## src/rtl/serial_adder_pkg.sv

```systemverilog
// Shared constants and FSM encoding for the bit-serial adder/subtractor.
package serial_adder_pkg;

  localparam int unsigned DEFAULT_WIDTH = 8;

  typedef enum logic [1:0] {
    IDLE = 2'd0,
    RUN  = 2'd1,
    DONE = 2'd2
  } state_t;

endpackage

```

## src/rtl/serial_adder_fa_bit.sv

```systemverilog
// Combinational 1-bit full adder used as the single datapath cell.
module fa_bit (
  input  logic a,
  input  logic b,
  input  logic cin,
  output logic s,
  output logic cout
);

  assign s    = a ^ b ^ cin;
  assign cout = (a & b) | (cin & (a ^ b));

endmodule

```

## src/rtl/serial_adder.sv

```systemverilog
// Bit-serial adder/subtractor, LSB first, one bit per clock through one full adder.
// Optional signed-overflow output enabled by defining SERIAL_ADDER_OVF_EN.
module serial_adder
  import serial_adder_pkg::*;
#(
  parameter int unsigned WIDTH = DEFAULT_WIDTH
) (
  input  logic             clk,
  input  logic             rst,
  input  logic             start,
  input  logic [WIDTH-1:0] a,
  input  logic [WIDTH-1:0] b,
  input  logic             cin,
  input  logic             sub,
  output logic             busy,
  output logic             done,
  output logic [WIDTH-1:0] sum,
  output logic             cout
`ifdef SERIAL_ADDER_OVF_EN
  ,
  output logic             ovf
`endif
);

  localparam int unsigned CW = $clog2(WIDTH);

  state_t           state;
  state_t           state_next;
  logic [CW-1:0]    cnt;
  logic [WIDTH-1:0] a_sh;
  logic [WIDTH-1:0] b_sh;
  logic             carry;
  logic             last;
  logic             load;
  logic             step;
  logic             busy_next;
  logic             done_next;
  logic             fa_s;
  logic             fa_c;

  assign last = (cnt == CW'(WIDTH - 1));

  fa_bit u_fa (
    .a    (a_sh[0]),
    .b    (b_sh[0]),
    .cin  (carry),
    .s    (fa_s),
    .cout (fa_c)
  );

  // State register
  always_ff @(posedge clk) begin
    if (rst) state <= IDLE;
    else     state <= state_next;
  end

  // Next-state logic; start is only honoured outside RUN
  always_comb begin
    state_next = state;
    case (state)
      IDLE, DONE: state_next = start ? RUN : IDLE;
      RUN:        if (last) state_next = DONE;
      default:    state_next = IDLE;
    endcase
  end

  // Control decode and next values of the registered status outputs
  always_comb begin
    load      = 1'b0;
    step      = 1'b0;
    busy_next = (state_next == RUN);
    done_next = (state_next == DONE);
    case (state)
      IDLE, DONE: load = start;
      RUN:        step = 1'b1;
      default:    ;
    endcase
  end

  // Datapath: operand shifters, carry, result shift-in from the MSB end
  always_ff @(posedge clk) begin
    if (rst) begin
      busy  <= 1'b0;
      done  <= 1'b0;
      sum   <= '0;
      cout  <= 1'b0;
      cnt   <= '0;
      carry <= 1'b0;
      a_sh  <= '0;
      b_sh  <= '0;
`ifdef SERIAL_ADDER_OVF_EN
      ovf   <= 1'b0;
`endif
    end else begin
      busy <= busy_next;
      done <= done_next;
      if (load) begin
        a_sh  <= a;
        b_sh  <= sub ? ~b : b;
        carry <= sub ? 1'b1 : cin;
        cnt   <= '0;
      end else if (step) begin
        a_sh  <= a_sh >> 1;
        b_sh  <= b_sh >> 1;
        carry <= fa_c;
        sum   <= {fa_s, sum[WIDTH-1:1]};
        cnt   <= last ? '0 : cnt + CW'(1);
        if (last) begin
          cout <= fa_c;
`ifdef SERIAL_ADDER_OVF_EN
          // carry into MSB is the carry register during the final bit
          ovf  <= carry ^ fa_c;
`endif
        end
      end
    end
  end

endmodule

```

## config.mk

```make
export PLATFORM = asap7
export DESIGN_NAME = serial_adder
export DESIGN_NICKNAME = d
export VERILOG_FILES = /design/src/rtl/serial_adder_pkg.sv /design/src/rtl/serial_adder_fa_bit.sv /design/src/rtl/serial_adder.sv
export SDC_FILE = /design/constraint.sdc
export NUM_CORES = 1
export LEC_CHECK = 0
export ABC_CLOCK_PERIOD_IN_PS = 120
export BUFFER_PORTS_ARGS = -buffer_cell BUFx4_ASAP7_75t_R
export CORE_AREA = 1 1 7.8 8
export CORNER = BC
export DETAILED_ROUTE_END_ITERATION = 10
export DIE_AREA = 0 0 8.8 9
export GPL_ROUTABILITY_DRIVEN = 0
export PLACE_DENSITY = 0.76
export SLEW_MARGIN = 0
export SYNTH_ARGS = -nofsm -noshare
export SYNTH_HDL_FRONTEND = slang
export SYNTH_SLANG_ARGS = --single-unit
```

## constraint.sdc

```tcl
# times in ps, capacitances in fF
create_clock -name clk -period 120 [get_ports clk]
set_input_delay 18 -clock clk [delete_from_list [all_inputs] [get_ports clk]]
set_output_delay 18 -clock clk [all_outputs]
set_load 1 [all_outputs]
```

Word-level counts from Yosys, hierarchy flattened --
Cells that the tools add are included.
Word-level totals: register bits 33, bits of input ports 21, logic and storage cells 42
Operators by class: add/sub/neg operators 1, eq/ne operators 5, mux-type cells 14, bitwise logic cells 7, reductions and logical operators 6
Operator list (count):
- 2-to-1 mux 8 bit | 5
- inverter 8 bit | 1
- 2-to-1 mux 1 bit | 6
- equality test 2 x 1 -> 1 bit (second input constant) | 2
- equality test 2 bit (second input constant) | 2
- case mux 2 bit (2 select lines) | 1
- OR reduction 2 bit | 2
- adder 3 x 1 -> 3 bit (second input constant) | 1
- equality test 3 bit (second input constant) | 1
- 2-to-1 mux 3 bit | 1
- AND reduction 3 bit | 1
- bitwise AND 1 bit | 2
- zero test 2 bit | 1
- 2-to-1 mux 2 bit | 1
- AND reduction 2 bit | 1
- nonzero test 2 bit | 1
- bitwise XOR 1 bit | 2
- inverter 1 bit | 1
- OR 1 bit | 1

Longest topological paths before layout --
Gate-level depths: netlist (run 1).
depth after elaboration 5, depth in mapped cells 5, gate-level depth less buffers 5

Hierarchy --
Synthesis (run 1) repeated with hierarchy kept, for this count alone.
Second synthesis, totals: cell total of the unflattened synthesis 161, area, all modules 22.628 sq um
Modules (own cells, without submodules):
- serial_adder | instances 1, cells each 158, area an instance 22.278 sq um, sequential area each 9.040 sq um
- fa_bit | instances 1, cells each 3, area an instance 0.350 sq um, sequential area each 0.000 sq um

Worst setup path before layout (run 1) --
OpenSTA, ideal clock, no wires.
path type flip-flop to flip-flop, from register busy (netlist name), to register cnt[1], data arrival time 121.8 ps, setup slack -17.1 ps, cell stages (with the launch flop) 6, buffers on the path 2, cells stage by stage DFFHQNx1 -> INVx2 -> BUFx6f -> BUFx12f -> AO31x2 -> AND3x1
RTL lines:
- end signal: assignment | line serial_adder.sv:107 | cnt <= last ? '0 : cnt + CW'(1);
- end: declaration | line serial_adder.sv:29 | logic [CW-1:0] cnt;

==> results.md, run 1 <==
- At the placement stage, the worst setup path has a slack of -18.2 ps.
- The combined flip-flop and latch cell area is 9.05 um2.
- The count of synthesis-stage warnings from yosys is 1.
- The cell count after synthesis is 160.
- Once routing completed, OpenROAD measured the worst setup slack at -26.1 ps.
- In this run the critical register-to-register path is captured at a_sh[4]$_SDFFE_PP0P_.
- The post-detailed-route DRC marker count is 0.
- Counting cells, the worst reg-to-reg path comes to 5.
- Among all flip-flop cells after synthesis, the most frequent one is DFFHQNx1.
- The number of antenna diodes in the final layout is 0.
- Relative to the synthesized area, the layout overhead comes to 37.0%.
- After the last flow step, the layout net total stands at 244.
- The final route contains 1,672 vias.
- The number of failing hold endpoints at the final stage is 0.
- From bottom edge to top edge, the die measures 9 um.
- The clock passes through at most 2 buffers.
- The number of setup violations in the final report is 33.
- For this design the top-level I/O count stands at 32.
- TritonCTS built the clock tree.
- The worst setup path is launched from a register.
- In the post-synthesis netlist, the cell with the most instances is DFFHQNx1.
- The number of global-route vias before repair is 1,684.
- After layout, the design draws a total of 957 uW.
- The worst hold path stage count is 3.
- Sorting the synthesized cells by how often they occur yields 31 x DFFHQNx1, 28 x INVx1, 15 x AO32x1, 13 x OA211x2, 12 x AOI211x1.
- The pin count of the biggest net entering global routing is 14.
- The die is 8.80 um wide.
- The effective utilization at floorplan is 0.492.
- The standard-cell row count is 25.
- In this run the critical register-to-register path is launched from busy$_SDFF_PP0_.
- The count of input and output buffers is 31.
- The core area is 45.6 um2.
- The checks that failed: setup timing.
- The sequential fraction of the synthesis area is 0.403.
- The remaining max-slew budget at the tightest pin is 0.866.
- The routed length per instance is 1.58 um.
- The initial DRC count is 25.
- The via count normalized by instance count is 6.12.
- The total track usage is 0.0735.
- The start-to-end type of the worst setup path is register to register.
- The data required time at the worst endpoint is 146 ps.
- The count of nets left with antenna violations once routing finished came out at 0.
- The run finished, with violations left.
- The number of clock buffers inserted by TritonCTS is 5.
- The highest clock rate is 6840 MHz.
- The number of pins with negative max-slew slack in the final report is 0.
- Of all nets on the critical path, the largest fanout is 8.
- The total of flip-flops plus latches after synthesis is 31.
- The clock-pin transition on the worst setup and hold timing paths is 21 ps.
- In this run the static leakage power is 0.0200 uW.
- By area the synthesized netlist is led by DFFHQNx1 40%, AOI211x1 9.4%, AO32x1 7.8%.
- The tightest min-delay check is of the input pin to register type.
- The CTS root buffer is BUFx2.
- The multi-input logic area is 11.1 um2.
- Across the routed clock network, the largest skew measured is 2.43 ps.
- For this run the aggregate overflow at the end of global routing stands at 0.
- The share of synthesized flip-flops with an asynchronous set or reset is 0.
- Of the available clock period, the critical path in the final layout requires 1.22.
- The number of fill cells in the layout is 226.
- The startpoint identified for the worst hold timing path is rst.
- Subtracting the final worst setup slack from the clock period gives 146 ps.
- Setup repair after global routing could not meet its margin everywhere.
- The worst hold path terminates at a_sh[7]$_SDFFE_PP0P_.
- Data on the critical path arrives at its endpoint at 173 ps.
- The sum of routed wire segments on M2 is 147 um.
- Of the post-synthesis cell area, the dominant cell type holds 0.403.
- The cell taking the most area after synthesis is DFFHQNx1.
- The power per cell area is 31,100 nW/um2.
- The post-synth design cell area is 22.4 um2.
- The M3 layer wire length in the routed design is 225 um.
- The count of H-tree levels built during CTS is 2.
- IR analysis of the VDD net gives a maximum drop of 5970 uV.
- The minimum setup slack among reg-to-reg paths is -26 ps.
- The number of search-and-repair iterations in the first detailed-routing pass is 3.
- Max-cap violations in this run came to 0.
- The average instance in the mapped netlist occupies 0.140 um2.
- The total clock sinks is 31.
- For the pin with the worst max-slew slack, the measured transition is 43.0 ps.
- The worst setup path is captured at a register.
- At the later pin of the worst-skew pair, clock insertion delay measures 37 ps.
- The routed length on M4 is 41 um.
- In this run, placement finished with an instance count of 245.
- The post-detailed-routing wire length is 430 um.
- Detailed placement finished with a half-perimeter wire length of 308 um.
- For this run, the number of standard cells in the final layout without fillers is 273.
- In the final layout, the share of cells above drive strength 1 is 0.516.
- The floorplan step defined a die boundary enclosing 79.2 um2.
- The global-route wire length before repair is 726 um.
- The synthesized netlist net count is 182.
- After synthesis, the netlist uses 28 different library cells.
==> per-layer routing <==
| metal | global-route usage | part of all wire | up-vias |
|---|---|---|---|
| M2 | 0.136 | 0.34 | 874 |
| M1 | - | - | 692 |
| M6 | 0 | 0 | 0 |
| M3 | 0.158 | 0.52 | 86 |
| M7 | 0 | 0 | - |
| M5 | 0.0236 | 0.037 | 0 |
| M4 | 0.0396 | 0.095 | 20 |
==> placed cells by master, fill, tap and decap left out, drive strengths merged <==
cell    count
BUF        74
NAND2       2
DFFHQN     31
FA          1
XNOR2       6
AOI211     12
INV        29
AO31        2
OA21        6
NOR2        2
OAI21       1
AND3        5
AO32       15
AO21       10
AND5        1
OR4         1
AND2        6
XOR2        2
OR2         1
OA211      13
OR5         1
OR3         2
==> final cells by class <==
| type | count | share of cell area |
|---|---|---|
| multi-input combinational | 89 | 0.360 |
| sequential | 31 | 0.294 |
| timing repair buffer | 66 | 0.233 |
| tap | 50 | 0.0474 |
| inverter | 29 | 0.0431 |
| clock buffer | 8 | 0.0218 |
==> metrics by stage <==
step | TNS (ps) | utilization | area [um2] | hold slack (ps)
4_1_cts | -523 | 0.655 | 29.8 | 7.01
3_5_place_dp | -401 | 0.600 | 27.3 | 39.5
6_report | -551 | 0.675 | 30.7 | 7.05
5_1_grt | -650 | 0.675 | 30.7 | 6.26
2_1_floorplan | -338 | - | 22.5 | 13.3
3_3_place_gp | -370 | 0.600 | 27.3 | 39.6
==> critical path, cell delays in order (launching register included) <==
cell and delay, ps:
DFFHQNx2 50, BUFx6f 18, BUFx12f 14, AND2x4 17
AO32x1 24, AOI211x1 11
==> power breakdown <==
group          switching, uW  total (uW)  internal (uW)  leakage (uW)
clock network            133         239            106      0.000435
registers               18.1         450            432       0.00506
logic                    104         268            164        0.0145
total                    254         957            703        0.0200
==> kinds of logic (layout without fill, tap and decap cells) <==
group	after synthesis	count (layout)	synth area share
AND/OR/NAND/NOR	19	21	0.0799
XOR/XNOR	8	8	0.0572
buffers and inverters	42	103	0.120
flip-flops	31	31	0.403
AO/OA/AOI/OAI	59	59	0.331
adder cells (fa/ha/maj)	1	1	0.00910
==> state kept, by name, indices dropped and copies added, names as in the netlist <==
signal  count
cnt         3
sum         8
busy        1
a_sh        8
b_sh        8
cout        1
carry       1
state       1
==> how the worst max path moves through the flow <==
stage	from	end	slack, ps
final	busy$_SDFF_PP0_	a_sh[4]$_SDFFE_PP0P_	-26
after global routing	busy$_SDFF_PP0_	a_sh[4]$_SDFFE_PP0P_	-28
after CTS	busy$_SDFF_PP0_	busy	-24
after detailed placement	busy$_SDFF_PP0_	b_sh[6]$_SDFFE_PP0P_	-18
after global placement	busy$_SDFF_PP0_	b_sh[6]$_SDFFE_PP0P_	-17
after floorplan	busy$_SDFF_PP0_	cnt[2]$_SDFFE_PP0P_	-16
==> timing repair <==
item	in CTS	in global routing
setup buffers	11	7
hold endpoints to repair	0	0
pin swaps	13	6
endpoints found under the setup margin	42	42
hold buffers	0	0
resized for setup	24	9
gates cloned	2	0
Note: power is estimated with default switching activity, not from simulation.
==> run 2, diff against run 1 <==
--- a/config.mk
+++ b/config.mk
@@ -7,12 +7,14 @@
 export LEC_CHECK = 0
 export ABC_CLOCK_PERIOD_IN_PS = 120
 export BUFFER_PORTS_ARGS = -buffer_cell BUFx4_ASAP7_75t_R
-export CORE_AREA = 1 1 7.8 8
+export CELL_PAD_IN_SITES_DETAIL_PLACEMENT = 1
+export CELL_PAD_IN_SITES_GLOBAL_PLACEMENT = 2
+export CORE_AREA = 1 1 9.4 9.6
 export CORNER = BC
 export DETAILED_ROUTE_END_ITERATION = 10
-export DIE_AREA = 0 0 8.8 9
+export DIE_AREA = 0 0 10.4 10.6
 export GPL_ROUTABILITY_DRIVEN = 0
-export PLACE_DENSITY = 0.76
+export PLACE_DENSITY_LB_ADDON = 0.1
 export SLEW_MARGIN = 0
 export SYNTH_ARGS = -nofsm -noshare
 export SYNTH_HDL_FRONTEND = slang
==> constraint.sdc (replaced) <==
# times in ps, capacitances in fF
create_clock -name clk -period 120 [get_ports clk]
set_input_delay 18 -clock clk [delete_from_list [all_inputs] [get_ports clk]]
set_output_delay 18 -clock clk [all_outputs]
set_load 10 [all_outputs]
==> run 2 against run 1 <==
The run still ends with setup timing unresolved. Critical path depth decreased by 1. Die area increased by 39%. Wire length increased by 13%. Global-route usage decreased by 1.7 points. Non-clock buffer count increased by 2. Count of clock-buffer cells in the layout unchanged. Final area increased by 2.0%. Sequential power about the same. Maximum frequency increased by 1.8%. Via count increased by 2.2%. Total power increased by 3.4%. Clock skew increased by 0.83 ps.
==> results.md, run 2 (same netlist as run 1, synthesis figures left out) <==
- The run finished, with violations left.
- The final reports fail on setup timing.
- The length in cells of the worst reg-to-reg path is 4 (-1).
- The switching share of total power is 0.293 (+0.0270).
- The number of fill cells in the layout is 441 (+95%).
- The total I/O pin count was 32 (unchanged).
- In this run the critical register-to-register path is captured at cout$_SDFFE_PP0P_.
- The fraction of layout instances using a drive strength above 1 is 0.547 (+0.0314).
- The count of H-tree levels built during CTS is 2 (unchanged).
- The routed length per instance was 1.70 um (+8.0%).
- The number of buffers and inverters on the critical path is 2 (unchanged).
- The number of clock buffers inserted by TritonCTS is 5 (unchanged).
- The post-layout worst setup margin is -23.5 ps (+2.62 ps).
- The relative contribution of the clock network to total power is 0.245 (-0.005).
- The slew at the pin with the worst max-slew slack is 43.5 ps (+0.531 ps).
- The clock latency on the worst-skew pair is 37 ps (about the same).
- The family of cells with the greatest summed delay on the critical path is flip-flops.
- The width of the die is 10.4 um (+18%).
- The biggest cell delay along the critical path is 48 ps (-2 ps).
- The number of buffers added to fix hold violations after cts is 0 (unchanged).
- The peak ir drop on the vdd network was 6780 uV (+14%).
- The setup TNS after final layout came to -570 ps (-19.5 ps).
- The data required time at the worst endpoint is 147 ps (about the same).
- The number of global-route vias before repair is 1,728 (+2.6%).
- The number of nets at the end of the flow came to 244 (unchanged).
- The fraction of power consumed by combinational cells came to 0.299 (+0.019).
- The critical path depth in cells is 4 (-1).
- The multi-input logic area is 10.8 um2 (-2.1%).
- The path type of the worst min-delay path is input pin to register.
- The count of input and output buffers is 31 (unchanged).
- The CTS root buffer is BUFx2.
- The launch point of the worst reg-to-reg path is busy$_SDFF_PP0_.
- The clock-pin transition on the worst setup and hold timing paths is 23 ps (+2 ps).
- The total clock sinks is 31 (unchanged).
- The top cell types in the final layout, fill and taps aside, are 30 x DFFHQNx1, 27 x BUFx3, 20 x BUFx6f, 20 x BUFx4, 19 x INVx1.
- The via count normalized by instance count was 5.99 (-2.1%).
- The signal arrival time at the worst endpoint was 171 ps (-2 ps).
- The standard-cell row count is 31 (+24%).
- The slowest stage of the critical path is the DFFHQNx2 cell.
- The launching instance or port of the critical path is busy$_SDFF_PP0_.
- The post-detailed-route DRC marker count is 0 (unchanged).
- The number of pins with negative max-slew slack in the final report is 0 (unchanged).
- The total vias in the final route was 1,708 (+2.2%).
- Leaving out fill and tap cells, the most frequent cell in the layout is DFFHQNx1.
- The worst hold margin came to 8.85 ps (+1.80 ps).
- The sum of routed wire segments on M2 is 191 um (+30%).
- The most common cell type on the critical path is BUFx6f.
- The worst setup timing slack at the placement stage is -18.2 ps (-0.0111 ps).
- The largest registers in the layout are a_sh x8, b_sh x8, sum x8.
- The core area is 70.1 um2 (+54%).
- The antenna diode count is 0 (unchanged).
- The capturing element of the worst setup path is cout$_SDFFE_PP0P_.
- The type of element launching the critical path is a register.
- The finished layout cell area is 31.4 um2 (+2.0%).
- The highest clock rate was 6970 MHz (+1.8%).
- The post-detailed-routing wire length is 485 um (+13%).
- The net switching power figure is 289 uW (+14%).
- The minimum setup slack among reg-to-reg paths is -24 ps (+3 ps).
- STA classifies the critical path endpoint as a register.
- The pin count of the biggest net entering global routing was 18 (+4).
- The number of nets with antenna violations after detailed routing was 0 (unchanged).
- The minimum period implied by the final worst setup slack was 144 ps (-2.62 ps).
- The remaining max-slew budget at the tightest pin was 0.864 (-0.00166).
- The HPWL after detailed placement came to 346 um (+12%).
- The total grt overflow came to 0 (unchanged).
- The global-route wire length before repair was 794 um (+9.4%).
- The static leakage is 0.0209 uW (+4.3%).
- The combined flip-flop and latch cell area came to 9.05 um2 (unchanged).
- The M3 layer wire length in the routed design is 237 um (+5.3%).
- The critical path goes through BUFx6f > BUFx6f > OR5x1 > AOI211x1.
- The total track usage is 0.0565 (-0.0170).
- The placed cell area is 27.6 um2 (+0.96%).
- The overall die area was 110 um2 (+39%).
- The initial DRC count came to 66 (+160%).
- The number of search-and-repair iterations in the first detailed-routing pass is 3 (unchanged).
- Setup repair after global routing could not meet its margin everywhere.
- The TritonCTS clock tree is done.
- The maximum clock insertion buffer count is 2 (unchanged).
- The post-route clock period utilization was 1.20 (-0.0218).
- The effective utilization at floorplan is 0.320 (-0.172).
- The internal power is 700 uW (-0.44%).
- The worst setup path is of the register to register kind.
- The number of maximum-capacitance constraint violations is 0 (unchanged).
- The highest fanout seen on the critical path is 6 (-2).
- The area growth from synthesis to layout is 39.8%.
- The routed length on M4 is 35 um (-15%).
- The number of failing hold endpoints at the final stage is 0 (unchanged).
- The sequential fraction of design power is 0.456 (-0.014).
- The vertical die dimension came to 10.6 um (+18%).
- The number of setup violations in the final report is 42 (+27%).
- The power per cell area is 31,500 nW/um2 (+1.3%).
- The worst-case clock skew is 3.26 ps (+0.826 ps).
[run 2: final cells by class]
class                   count  share of cell area
inverters                  29              0.0451
repair buffers             68               0.242
multi-input cells          87               0.345
clock buffers               8              0.0214
well taps                  62              0.0576
flip-flops and latches     31               0.289
[run 2: routing by layer]
metal,share of wire,track usage,up-vias
M1,-,-,690
M2,0.39,0.113,922
M3,0.49,0.118,77
M4,0.072,0.0225,19
M5,0.039,0.0208,0
M6,0,0,0
M7,0,0,-
[run 2: repair_timing]
item | CTS | global route
pin swaps | 6 | 7
gates resized for setup | 46 | 3
cloned | 2 | 0
endpoints found under the setup margin | 42 | 42
setup buffers | 15 | 4
[run 2: tightest hold or removal path, stage by stage]
cell and delay [ps]:
BUFx4 15, AND2x2 13, AO32x1 13
[run 2: metrics by stage]
step            util  cells  power [uW]
6_report       0.448    285         989
5_1_grt        0.448    285        1020
4_1_cts        0.442    281         994
3_5_place_dp   0.394    256         716
3_3_place_gp   0.394    256         714
2_1_floorplan      -    160         657
[run 2: power by group through the flow]
stage	logic [uW]	registers, uW	clock network [uW]
6_report	296	451	242
3_3_place_gp	249	465	0
5_1_grt	309	453	260
3_5_place_dp	251	465	0
4_1_cts	293	451	250
2_1_floorplan	194	463	0
[run 2: worst min-delay path by stage]
stage,startpoint,to,cells past startpoint
CTS,a[6],a_sh[6]$_SDFFE_PP0P_,3
floorplan,rst,b_sh[0]$_SDFFE_PP0P_,1
global placement,b_sh[5]$_SDFFE_PP0P_,b_sh[5]$_SDFFE_PP0P_,1
detailed placement,a_sh[4]$_SDFFE_PP0P_,a_sh[4]$_SDFFE_PP0P_,1
finish,a[6],a_sh[6]$_SDFFE_PP0P_,3
global route,a[6],a_sh[6]$_SDFFE_PP0P_,3
==> run 3, diff against run 2 <==
--- a/config.mk
+++ b/config.mk
@@ -5,14 +5,14 @@
 export SDC_FILE = /design/constraint.sdc
 export NUM_CORES = 1
 export LEC_CHECK = 0
-export ABC_CLOCK_PERIOD_IN_PS = 120
-export BUFFER_PORTS_ARGS = -buffer_cell BUFx4_ASAP7_75t_R
+export ABC_CLOCK_PERIOD_IN_PS = 125
 export CELL_PAD_IN_SITES_DETAIL_PLACEMENT = 1
 export CELL_PAD_IN_SITES_GLOBAL_PLACEMENT = 2
-export CORE_AREA = 1 1 9.4 9.6
+export CORE_AREA = 1 1 8.9 9.1
 export CORNER = BC
 export DETAILED_ROUTE_END_ITERATION = 10
-export DIE_AREA = 0 0 10.4 10.6
+export DIE_AREA = 0 0 9.9 10.1
+export DONT_BUFFER_PORTS = 1
 export GPL_ROUTABILITY_DRIVEN = 0
 export PLACE_DENSITY_LB_ADDON = 0.1
 export SLEW_MARGIN = 0
==> constraint.sdc (replaced) <==
# times in ps, capacitances in fF
create_clock -name clk -period 125 [get_ports clk]
set_input_delay 18.75 -clock clk [delete_from_list [all_inputs] [get_ports clk]]
set_output_delay 18.75 -clock clk [all_outputs]
set_load 10 [all_outputs]
==> run 3 against run 2 <==
The flow finishes with violations (hold timing, setup timing). Core utilization up 2.3 points. Sequential share of layout area rose by 2.5 points. Non-clock buffer count fell by 26. Via count is 5.6% lower. Combinational power is 13% lower. Global-route usage up 0.44 points. Critical path type unchanged. Critical endpoint is now b_sh[7]$_SDFFE_PP0P_.
==> results.md, run 3 (same netlist as run 1, synthesis figures left out) <==
- The worst hold path stage count is 1 (-2).
- The post-layout worst setup margin came to -22.1 ps (+1.45 ps).
- Traced cell by cell, the critical path runs through BUFx6f > NAND2x1 > BUFx3 > OA211x2 > OA21x2.
- The finished layout cell area is 28.8 um2 (-8.0%).
- The path with the worst hold slack has its endpoint at b_sh[1]$_SDFFE_PP0P_.
- The fraction of power consumed by combinational cells came to 0.289 (-0.010).
- The slew at the pin with the worst max-slew slack was 75.5 ps (+32.0 ps).
- The signal arrival time at the worst endpoint is 176 ps (+5 ps).
- The library cells used most frequently in the layout, excluding fill and tap cells, are 30 x DFFHQNx1, 19 x BUFx3, 18 x INVx1.
- The worst hold margin is -25.3 ps (-34.1 ps).
- The switching share of total power came to 0.295 (+0.00286).
- The minimum setup slack among reg-to-reg paths is -22 ps (about the same).
- The CTS root buffer is BUFx2.
- The static leakage is 0.0187 uW (-10%).
- The final reports fail on hold timing, setup timing.
- The largest registers in the layout are a_sh x8, b_sh x8, sum x8.
- The maximum clock insertion buffer count is 2 (unchanged).
- The count of input and output buffers came to 0 (-100%).
- The via count normalized by instance count came to 6.28 (+4.7%).
- The origin of the worst min-delay path is rst.
- The overall die area came to 100 um2 (-9.3%).
- The highest fanout seen on the critical path came to 5 (-1).
- The total vias in the final route is 1,613 (-5.6%).
- The launch point of the worst reg-to-reg path is busy$_SDFF_PP0_.
- The placed cell area was 25.3 um2 (-8.4%).
- The family of cells with the greatest summed delay on the critical path is flip-flops.
- The post-detailed-route DRC marker count is 0 (unchanged).
- Setup repair after global routing could not meet its margin everywhere.
- The routed length per instance is 1.88 um (+10%).
- The total clock sinks is 31 (unchanged).
- The worst-case clock skew came to 2.60 ps (-0.660 ps).
- The HPWL after detailed placement came to 331 um (-4.5%).
- The length in cells of the worst reg-to-reg path is 5 (+1).
- The number of pins with negative max-slew slack in the final report is 0 (unchanged).
- The type of element launching the critical path is a register.
- The standard-cell row count was 29 (-6.5%).
- The clock-pin transition on the worst setup and hold timing paths is 22 ps (about the same).
- The path type of the worst min-delay path is input pin to register.
- The relative contribution of the clock network to total power is 0.223 (-0.022).
- The power per cell area was 30,900 nW/um2 (-2.2%).
- The largest individual stage delay along the critical path comes from the cell DFFHQNx2.
- The end of the worst register-to-register path is b_sh[7]$_SDFFE_PP0P_.
- The peak ir drop on the vdd network is 5530 uV (-18%).
- The fraction of layout instances using a drive strength above 1 is 0.497 (-0.0496).
- The worst setup path is captured at a register.
- The post-detailed-routing wire length is 482 um (-0.62%).
- The count of H-tree levels built during CTS came to 2 (unchanged).
- The number of maximum-capacitance constraint violations is 0 (unchanged).
- The antenna diode count is 0 (unchanged).
- The post-route clock period utilization is 1.18 (-0.0194).
- The biggest cell delay along the critical path was 50 ps (+2 ps).
- TritonCTS built the clock tree.
- The remaining max-slew budget at the tightest pin is 0.764 (-0.100).
- The highest clock rate is 6800 MHz (-2.4%).
- The pin count of the biggest net entering global routing is 17 (-1).
- The net switching power figure is 263 uW (-9.1%).
- The total grt overflow is 0 (unchanged).
- The total I/O pin count is 32 (unchanged).
- The critical path is of the register to register type.
- The effective utilization at floorplan is 0.366 (+0.0457).
- The flow ran to the end, but the final reports show violations.
- The internal power is 627 uW (-10%).
- Compared with the post-synthesis result, the final layout area differs by 28.5%.
- The number of buffers and inverters on the critical path came to 2 (unchanged).
- The number of search-and-repair iterations in the first detailed-routing pass is 4 (+1).
- The vertical die dimension is 10.1 um (-4.7%).
- The core area is 61.3 um2 (-12%).
- The data required time at the worst endpoint was 154 ps (+6 ps).
- The worst setup timing slack at the placement stage is -14.2 ps (+4.09 ps).
- The number of global-route vias before repair is 1,633 (-5.5%).
- The number of clock buffers inserted by TritonCTS is 5 (unchanged).
- The minimum period implied by the final worst setup slack is 147 ps (+3.55 ps).
- The sequential fraction of design power is 0.487 (+0.031).
- The number of setup violations in the final report is 33 (-21%).
- The width of the die is 9.90 um (-4.8%).
- The number of nets at the end of the flow came to 221 (-9.4%).
- The number of nets with antenna violations after detailed routing is 0 (unchanged).
- The total track usage is 0.0609 (+0.00437).
- The clock latency on the worst-skew pair is 37 ps (about the same).
- The global-route wire length before repair is 760 um (-4.3%).
- The number of failing hold endpoints at the final stage is 13 (+13).
- The initial DRC count was 34 (-48%).
- The most common library cell in the layout ignoring fill and taps is DFFHQNx1.
==> run 3: changes by cell type in the layout (fill, tap and decap cells not counted) <==
cell / change
INVx1: -1
AND2x2: +1
BUFx4f: -2
BUFx3: -8
BUFx2: +5
INVx2: -1
INVx3: +2
BUFx12f: +1
OA21x2: +1
AND2x4: +1
BUFx4: -20
BUFx6f: -3
==> run 3: power groups by stage <==
stage	clock (uW)	sequential [uW]	combinational [uW]
6_report	199	434	258
2_1_floorplan	0	445	186
5_1_grt	214	435	267
3_3_place_gp	0	446	206
3_5_place_dp	0	447	208
4_1_cts	202	433	241
==> run 3: worst max path at each step <==
stage	startpoint	slack (ps)	cells after the start	endpoint
floorplan	busy$_SDFF_PP0_	-15	5	cnt[2]$_SDFFE_PP0P_
global placement	busy$_SDFF_PP0_	-13	4	b_sh[6]$_SDFFE_PP0P_
detailed placement	busy$_SDFF_PP0_	-14	4	a_sh[3]$_SDFFE_PP0P_
CTS	busy$_SDFF_PP0_	-20	5	a_sh[4]$_SDFFE_PP0P_
global route	busy$_SDFF_PP0_	-25	3	busy
finish	busy$_SDFF_PP0_	-22	5	b_sh[7]$_SDFFE_PP0P_
==> run 3: per-stage QoR <==
step	power [uW]	cells	TNS, ps	utilization	hold WS [ps]
2_1_floorplan	631	160	-206	-	14.0
3_3_place_gp	652	232	-279	0.412	15.5
3_5_place_dp	655	232	-332	0.412	15.5
4_1_cts	876	249	-431	0.453	-26.5
5_1_grt	917	257	-584	0.470	-27.9
6_report	890	257	-466	0.470	-25.3
==> run 3: layout make-up <==
| type | count | area [um2] |
|---|---|---|
| Fill cell | 404 | 32.5 |
| Multi-Input combinational cell | 90 | 11.2 |
| Clock buffer | 7 | 0.510 |
| Tap cell | 58 | 1.69 |
| Timing Repair Buffer | 42 | 4.96 |
| Inverter | 29 | 1.46 |
| Sequential cell | 31 | 9.05 |
==> run 3: per-layer routing <==
metal	global-route usage	part of all wire	vias to the layer above	wire length, um
M3	0.130	0.51	54	245
M6	0	0	0	0
M2	0.113	0.37	890	179
M7	0	0	-	0
M1	-	-	647	-
M5	0.0246	0.044	0	21
M4	0.0288	0.075	22	36
==> run 3: timing repair <==
item | 4_1_cts | 5_1_grt
endpoints found under the hold margin | 16 | 15
pin swaps | 3 | 10
setup buffers | 5 | 6
gates cloned | 2 | 1
resized for setup | 38 | 10
hold buffers | 3 | 1
endpoints found under the setup margin | 42 | 42
